$ cat src/rtl/wbm_charlie_scroll.sv
// Wishbone B4 pipelined master that scrolls a 5x7 shadow frame into the charlie7x5 display.
// Each scroll tick shifts in one column from a valid/ready stream, then writes all five rows.
module wbm_charlie_scroll #(
   parameter int CLK_HZ         = 12000000,
   parameter int SCROLL_HZ      = 10,
   parameter bit BLANK_ON_EMPTY = 1'b1
) (
   input  logic        wb_clk_i,
   input  logic        wb_rst_i,
   input  logic        enable_i,
   input  logic [4:0]  col_data_i,
   input  logic        col_valid_i,
   output logic        col_ready_o,
   output logic        wbm_cyc_o,
   output logic        wbm_stb_o,
   output logic        wbm_we_o,
   output logic [3:0]  wbm_adr_o,
   output logic [3:0]  wbm_sel_o,
   output logic [31:0] wbm_dat_o,
   input  logic [31:0] wbm_dat_i,
   input  logic        wbm_stall_i,
   input  logic        wbm_ack_i,
   output logic        busy_o,
   output logic        frame_done_o,
   output logic        overrun_o
);
   localparam int TICK = CLK_HZ / SCROLL_HZ;
   localparam int CW   = $clog2(TICK);

   typedef enum logic [1:0] {IDLE, SHIFT, ISSUE, WAIT} state_t;

   state_t          state_q, state_d;
   logic [CW-1:0]   tick_cnt_q, tick_cnt_d;
   logic [6:0]      rows_q [5];
   logic [4:0]      col_q, col_d;
   logic [2:0]      issue_idx_q, issue_idx_d;
   logic [2:0]      ack_cnt_q, ack_cnt_d;
   logic            pending_q, pending_d;
   logic            done_q, done_d;
   logic            ovr_q, ovr_d;
   logic            tick, consume, col_ready, active;
   logic [6:0]      row_sel;
   logic            unused_dat;

   assign unused_dat = ^wbm_dat_i;
   assign tick       = (tick_cnt_q == CW'(TICK - 1));
   assign tick_cnt_d = tick ? '0 : tick_cnt_q + 1'b1;

   always_comb begin
      state_d     = state_q;
      col_d       = col_q;
      issue_idx_d = issue_idx_q;
      ack_cnt_d   = ack_cnt_q;
      done_d      = 1'b0;
      consume     = 1'b0;
      col_ready   = 1'b0;
      if (wbm_ack_i && (state_q == ISSUE || state_q == WAIT) && ack_cnt_q < 3'd5)
         ack_cnt_d = ack_cnt_q + 3'd1;
      case (state_q)
         IDLE: begin
            if (pending_q) begin
               consume = 1'b1;
               if (enable_i) begin
                  if (col_valid_i) begin
                     col_ready = 1'b1;
                     col_d     = col_data_i;
                     state_d   = SHIFT;
                  end else if (BLANK_ON_EMPTY) begin
                     col_d   = 5'b0;
                     state_d = SHIFT;
                  end
               end
            end
         end
         SHIFT: begin
            state_d     = ISSUE;
            issue_idx_d = 3'd0;
            ack_cnt_d   = 3'd0;
         end
         ISSUE: begin
            if (!wbm_stall_i) begin
               if (issue_idx_q == 3'd4) state_d = WAIT;
               else issue_idx_d = issue_idx_q + 3'd1;
            end
         end
         WAIT: begin
            // The final ack may arrive in this very cycle.
            if (ack_cnt_q == 3'd5 || (wbm_ack_i && ack_cnt_q == 3'd4)) begin
               state_d = IDLE;
               done_d  = 1'b1;
            end
         end
         default: state_d = IDLE;
      endcase
      pending_d = tick | (pending_q & ~consume);
      ovr_d     = tick & pending_q & ~consume;
   end

   // Reset lands in ISSUE with cleared rows so the display is blanked first.
   always_ff @(posedge wb_clk_i or posedge wb_rst_i) begin
      if (wb_rst_i) begin
         state_q     <= ISSUE;
         tick_cnt_q  <= '0;
         col_q       <= '0;
         issue_idx_q <= '0;
         ack_cnt_q   <= '0;
         pending_q   <= 1'b0;
         done_q      <= 1'b0;
         ovr_q       <= 1'b0;
         for (int r = 0; r < 5; r++) rows_q[r] <= '0;
      end else begin
         state_q     <= state_d;
         tick_cnt_q  <= tick_cnt_d;
         col_q       <= col_d;
         issue_idx_q <= issue_idx_d;
         ack_cnt_q   <= ack_cnt_d;
         pending_q   <= pending_d;
         done_q      <= done_d;
         ovr_q       <= ovr_d;
         if (state_q == SHIFT)
            for (int r = 0; r < 5; r++) rows_q[r] <= {col_q[r], rows_q[r][6:1]};
      end
   end

   always_comb begin
      row_sel = 7'd0;
      case (issue_idx_q)
         3'd0: row_sel = rows_q[0];
         3'd1: row_sel = rows_q[1];
         3'd2: row_sel = rows_q[2];
         3'd3: row_sel = rows_q[3];
         3'd4: row_sel = rows_q[4];
         default: row_sel = 7'd0;
      endcase
   end

   // Bus controls drop combinationally while reset is held.
   assign active       = ~wb_rst_i;
   assign wbm_cyc_o    = active & (state_q == ISSUE || state_q == WAIT);
   assign wbm_stb_o    = active & (state_q == ISSUE);
   assign wbm_we_o     = wbm_stb_o;
   assign wbm_sel_o    = wbm_stb_o ? 4'b0001 : 4'b0000;
   assign wbm_adr_o    = {1'b0, issue_idx_q};
   assign wbm_dat_o    = {25'b0, row_sel};
   assign busy_o       = active & (state_q != IDLE);
   assign col_ready_o  = col_ready;
   assign frame_done_o = done_q;
   assign overrun_o    = ovr_q;
endmodule

$ cat config.mk
export PLATFORM = ihp-sg13g2
export DESIGN_NAME = wbm_charlie_scroll
export DESIGN_NICKNAME = d
export VERILOG_FILES = /design/src/rtl/wbm_charlie_scroll.sv
export SDC_FILE = /design/constraint.sdc
export NUM_CORES = 1
export LEC_CHECK = 0
export BUFFER_PORTS_ARGS = -buffer_cell sg13g2_buf_2
export CAP_MARGIN = 20
export CORE_MARGIN = 20
export CORE_UTILIZATION = 45
export CTS_CLUSTER_DIAMETER = 120
export DETAILED_ROUTE_END_ITERATION = 6
export PLACE_DENSITY = 0.72
export SYNTH_ARGS = -nofsm -noshare
export SYNTH_HDL_FRONTEND = slang
export SYNTH_SLANG_ARGS = --single-unit
$ cat constraint.sdc
create_clock -name wb_clk_i -period 1.55 [get_ports wb_clk_i]
set_clock_uncertainty 0.05 [all_clocks]
set_input_delay 0.0775 -clock wb_clk_i [delete_from_list [all_inputs] [get_ports wb_clk_i]]
set_output_delay 0.0775 -clock wb_clk_i [all_outputs]
set_load 0.03 [all_outputs]
==> results.cfg, run 1 <==
[place]
dp_hpwl_um = 7550
io_buffers = 28
post-place-ws_ns = 0.252
gp_congestion = 0.540

[synth]
yosys_most_used_dff = dfrbpq_1
synthesis.area_um2 = 6350
ys_seq_elements = 72
yosysUniqueCellTypes = 29
synth_area_per_cell_um2 = 18.4
syn_inst = 344
yosys_warnings = 1
ys_seq_area_share_pct = 55.6

[die]
die_height_um = 159
io_pins = 90
tap_cells = 0
die_area_um2 = 25200
die_w_um = 159
row_count = 30
core_area_um2 = 13400
start_util_pct = 47.2

[critical_path]
cp_max_fo = 8
start_kind = flip-flop
endpoint_kind = output port
cp_cell_sequence = buf_1 -> mux2_1 -> a22oi_1 -> o21ai_1 -> buf_2
criticalPathCategory = reg -> out
cpPeakStageDelay_ns = 0.27
cp_slowest_cell = dfrbpq_1
cp.arrival_ns = 1.34
critical_path.top_delay_family = buffers and inverters
worstPathRequired_ns = 1.42
critPathBufInv = 2

[sta]
slew_headroom_pct = 88.5
layout_setup_ws_ns = 0.0844
period_share_pct = 94.6
slew_violations = 0
finalCriticalPeriod_ns = 1.47
hold_viol = 0
fmax_mhz = 682
fin_hold_ws_ns = 0.238
worst_pin_slew_ns = 0.288
setup_viol = 0
drv_fanout = 1

[outcome]
run_status = complete, but fails checks
violations = fanout limit

[detailed_routing]
vias_per_cell = 5.95
route.detailed.drc = 0
wl_metal2_um = 5410
first_pass_iters = 4
drtIter0Drc = 85
wl_metal3_um = 4700
ant_nets = 0
wl_metal4_um = 174
wl_per_cell_um = 24.3
vias = 2522
routed_wl_um = 10300

[clock_network]
postCtsSetupBuffers = 0
cts-root-buf = buf_4
cts_buffer_depth = 2
tritoncts = done
cts_buffers = 17
clkTransAtPathRegs_ns = 0.03
clk_latency_ns = 0.33
cts_sinks = 72
cts.htree.levels = 4

[global_routing]
antenna_found_initial = 0
gr-total-overflow = 0
grt_pass1_wl_um = 16600
grt_pass1_vias = 2690
grt_use_total_pct = 5.77
grt_max_degree = 17

[pwr]
internal-power_uw = 4100
leakagePower_uw = 0.425
ir_drop_uv = 8630
power_uw = 5360
clkPwrFrac_pct = 24.1
p_sw_share_pct = 23.4
power_switching_uw = 1250
pwr-share-comb_pct = 19.6
seqPwrFrac_pct = 56.3
cellPowerDensity_nw_per_um2 = 729

[final_layout]
diodes = 0
drive_gt1_share_pct = 11.8
multi_input_area_um2 = 2380
syn_to_final_growth_pct = 15.8
nets = 461
seq_area_um2 = 3530
fill_cells = 712

[job]
cap_violations = 0

[worst_hold_path]
hp-class = reg -> reg
-- Yosys cell counts, types with 2 or more instances --
library cell	n	area [µm²]
a21o_1	4	50.8
buf_1	43	312
nor4_1	5	54.4
and3_1	3	38.1
nor3_1	7	63.5
and2_1	4	36.3
a21oi_1	7	63.5
nand3_1	19	172
a22oi_1	9	97.6
xnor2_1	13	189
nor2_1	16	116
dfrbpq_1	72	3530
nor2b_1	2	18.1
nand2_1	23	167
inv_1	19	103
nand4_1	7	76.2
mux2_1	41	744
nand2b_1	5	45.4
o21ai_1	31	281
or2_1	4	36.3
xor2_1	2	29.0
-- stage by stage --
| step | setup TNS, ns | cell area (µm²) | utilization [%] | cells |
|---|---|---|---|---|
| final | 0 | 7350 | 54.7 | 424 |
| after CTS | 0 | 7340 | 54.6 | 424 |
| after global routing | -0.000219 | 7350 | 54.7 | 424 |
| after floorplan | 0 | 6550 | - | 372 |
| after detailed placement | 0 | 6700 | 49.8 | 386 |
| after global placement | 0 | 6700 | 49.8 | 386 |
-- flip-flops by register name, indices dropped and copies added (netlist names) --
name and count:
frame_done_o 1, pending_q 1, rows_q 35, issue_idx_q 3, tick_cnt_q 21, state_q 2, col_q 5, ack_cnt_q 3
overrun_o 1
-- routing by layer --
layer / part of all wire [%] / track usage [%] / vias to the layer above
Metal1: - / - / 1338
Metal2: 53 / 13.9 / 1140
Metal3: 46 / 9.68 / 44
Metal4: 1.7 / 0 / 0
Metal5: 0 / 0 / -
-- cell usage in the layout (no fill, tap or decap), types with 7 or more instances in the layout --
master / synthesis / layout
a21oi_1: 7 / 7
mux2_1: 41 / 41
a22oi_1: 9 / 9
buf_2: 1 / 30
nand4_1: 7 / 7
tielo: 1 / 29
o21ai_1: 31 / 31
buf_1: 43 / 29
nor3_1: 7 / 7
inv_1: 19 / 26
nand2_1: 23 / 23
nand3_1: 19 / 19
nor2_1: 16 / 15
dfrbpq_1: 72 / 72
dlygate4sd3_1: 0 / 13
xnor2_1: 13 / 13
buf_8: 0 / 16
-- timing repair --
item                       4_1_cts  5_1_grt
hold buffers                    13        0
resized for setup                0        3
setup endpoints to repair        0        4
hold endpoints to repair        12        0
-- kinds of logic after synthesis --
group / after synthesis / share of synthesized area [%]
mux: 42 / 12.3
simple gates: 99 / 13.9
buf+inv: 64 / 6.92
compound gates: 51 / 7.77
flops: 72 / 55.6
other cells: 1 / 0.114
xor+xnor: 15 / 3.43
-- power by group through the flow --
stage | Sequential, µW | Clock [µW] | Combinational (µW)
global route | 3040 | 1380 | 1150
global placement | 3040 | 0 | 1010
detailed placement | 3050 | 0 | 1020
finish | 3020 | 1290 | 1050
floorplan | 3030 | 0 | 736
CTS | 3020 | 1310 | 1050
-- worst paths after layout --
check | startpoint | cells after the start | slack (ns) | end
max in group asynchronous | wb_rst_i | 5 | 0.59 | rows_q[25]
max reg2reg | state_q[0] | 5 | 0.13 | col_q[0]
min in group asynchronous | wb_rst_i | 3 | 0.33 | tick_cnt_q[20]
min | tick_cnt_q[6] | 1 | 0.24 | tick_cnt_q[6]
max | issue_idx_q[2] | 5 | 0.08 | wbm_dat_o[5]
min reg2reg | tick_cnt_q[6] | 1 | 0.24 | tick_cnt_q[6]
-- cell type report --
| type | count | area share, % |
|---|---|---|
| flip-flops and latches | 72 | 48.0 |
| multi-input cells | 207 | 32.3 |
| repair buffers | 72 | 9.45 |
| clock buffers | 17 | 5.33 |
| tie cells | 29 | 2.86 |
| inverters | 19 | 1.43 |
| clock inverters | 8 | 0.592 |
-- worst register-to-register path, stage delays in order, from the launching register on --
cell and delay, ns:
dfrbpq_1 0.22, nor2b_1 0.20, and3_1 0.27, nand3_1 0.11
dlygate4sd3_1 0.40, o21ai_1 0.04
Note: power is estimated with default switching activity, not from simulation.
==> inputs of run 2 (changes only) <==
--- a/config.mk
+++ b/config.mk
@@ -7,7 +7,6 @@
 export LEC_CHECK = 0
 export BUFFER_PORTS_ARGS = -buffer_cell sg13g2_buf_2
 export CAP_MARGIN = 20
-export CORE_MARGIN = 20
 export CORE_UTILIZATION = 45
 export CTS_CLUSTER_DIAMETER = 120
 export DETAILED_ROUTE_END_ITERATION = 6
==> run 2 against run 1 <==
  * The flow still finishes with violations (fanout limit)
  * Critical path depth did not move
  * Non-clock buffer count fell by 1
  * Final cell count fell by 0.24%
  * Utilization fell by 1.6 points
  * Worst hold slack got worse by 0.12 ns
  * Clock-buffer cell count did not move
  * Total power fell by 0.60%
  * Largest power group unchanged
==> results.cfg, run 2 (same netlist as run 1, synthesis figures left out) <==
[detailed_routing]
wl_metal3_um = 4140
ant_nets = 0
route.detailed.drc = 0
wl_per_cell_um = 23.0
routed_wl_um = 9730
first_pass_iters = 4
vias = 2469
highest_layer = Metal4
wl_metal4_um = 47
wl_metal2_um = 5540
vias_per_cell = 5.84
drtIter0Drc = 90

[sta]
fin_tns_setup_ns = 0
slew_headroom_pct = 89.0
slew_violations = 0
hold_viol = 0
layout_setup_ws_ns = 0.105
fmax_mhz = 692
worst_pin_slew_ns = 0.277
finalCriticalPeriod_ns = 1.44
period_share_pct = 93.2
setup_viol = 0
grt_setup_unrepaired = false
drv_fanout = 1

[critical_path]
r2r-end = col_q[4]
criticalPathCategory = reg -> out
endpoint_kind = output port
start_kind = flip-flop
cp.arrival_ns = 1.32
rrSetupSlack_ns = 0.19
cp_max_fo = 8
rr_worst_depth = 5
rr_startpoint = state_q[0]
worstPathRequired_ns = 1.42

[pwr]
cellPowerDensity_nw_per_um2 = 725
ir_drop_uv = 7780
leakagePower_uw = 0.451

[die]
tap_cells = 0
die_height_um = 154
die_w_um = 154
io_pins = 90
die_area_um2 = 23600
start_util_pct = 45.9
core_area_um2 = 13800
row_count = 31

[global_routing]
gr-total-overflow = 0
grt_max_degree = 17
antenna_found_initial = 0
grt_pass1_wl_um = 16300
grt_pass1_vias = 2627
grt_use_total_pct = 5.94

[final_layout]
fin_area_um2 = 7340
final_common_cell = dfrbpq_1
largestRegisters = rows_q x35, tick_cnt_q x21, col_q x5
syn_to_final_growth_pct = 15.7
largest_reg_flops = 35
utilization_pct = 53.1
final_cell_mix = 72 x dfrbpq_1, 41 x mux2_1, 31 x o21ai_1, 30 x buf_1
nets = 460
regMostFlops = rows_q
diodes = 0
drive_gt1_share_pct = 12.3

[place]
io_buffers = 28
post-place-ws_ns = 0.282
placement.cell_area_um2 = 6700
gp_congestion = 0.499
dp_hpwl_um = 7470

[clock_network]
cts_buffers = 17
cts_buffer_depth = 2
tritoncts = done
cts-root-buf = buf_4
clk_latency_ns = 0.33
cts.htree.levels = 4
cts_sinks = 72
clkTransAtPathRegs_ns = 0.03

[worst_hold_path]
hp-class = in -> async

[outcome]
run_status = complete, but fails checks
violations = fanout limit

[job]
cap_violations = 0
-- run 2: worst max-delay path by stage --
stage / start / to / slack [ns]
final: issue_idx_q[2] / wbm_dat_o[5] / 0.11
after global routing: issue_idx_q[1] / wbm_dat_o[1] / 0.02
after CTS: issue_idx_q[0] / wbm_dat_o[5] / 0.002
after detailed placement: tick_cnt_q[9] / tick_cnt_q[19] / 0.28
after global placement: tick_cnt_q[9] / overrun_o / 0.30
after floorplan: issue_idx_q[2] / wbm_dat_o[1] / 0.36
-- run 2: worst max-delay path, cell delays in order, from the launching register on --
cell and delay (ns):
dfrbpq_1 0.28, buf_1 0.20, mux2_1 0.20, a22oi_1 0.09, o21ai_1 0.09, buf_2 0.14
-- run 2: final cells by class --
class,count,area [µm²]
fill,741,6500
sequential,72,3530
multi-input combinational,207,2380
timing repair buffer,71,677
clock buffer,17,392
tie,29,210
inverter,19,107
clock inverter,8,43.5
-- run 2: repair_timing --
action	in CTS	in global routing
endpoints found under the setup margin	0	11
gates resized for setup	0	5
hold buffers	12	0
setup buffers	0	0
endpoints found under the hold margin	11	0
-- run 2: metrics by stage --
stage,total power (µW),hold WS [ns],cells
6_report,5320,0.119,423
3_5_place_dp,4050,0.197,386
2_1_floorplan,3770,0.126,372
4_1_cts,5340,0.123,423
5_1_grt,5560,0.138,423
3_3_place_gp,4020,0.193,386
-- run 2: layer usage --
metal / vias to the layer above / track usage, %
Metal1: 1344 / -
Metal2: 1109 / 15.2
Metal3: 16 / 9.28
Metal4: 0 / 0
Metal5: - / 0
-- run 2: where the power goes --
group / switching (µW) / total [µW] / internal (µW)
combinational: 566 / 998 / 432
sequential: 179 / 3050 / 2880
clock: 480 / 1270 / 792
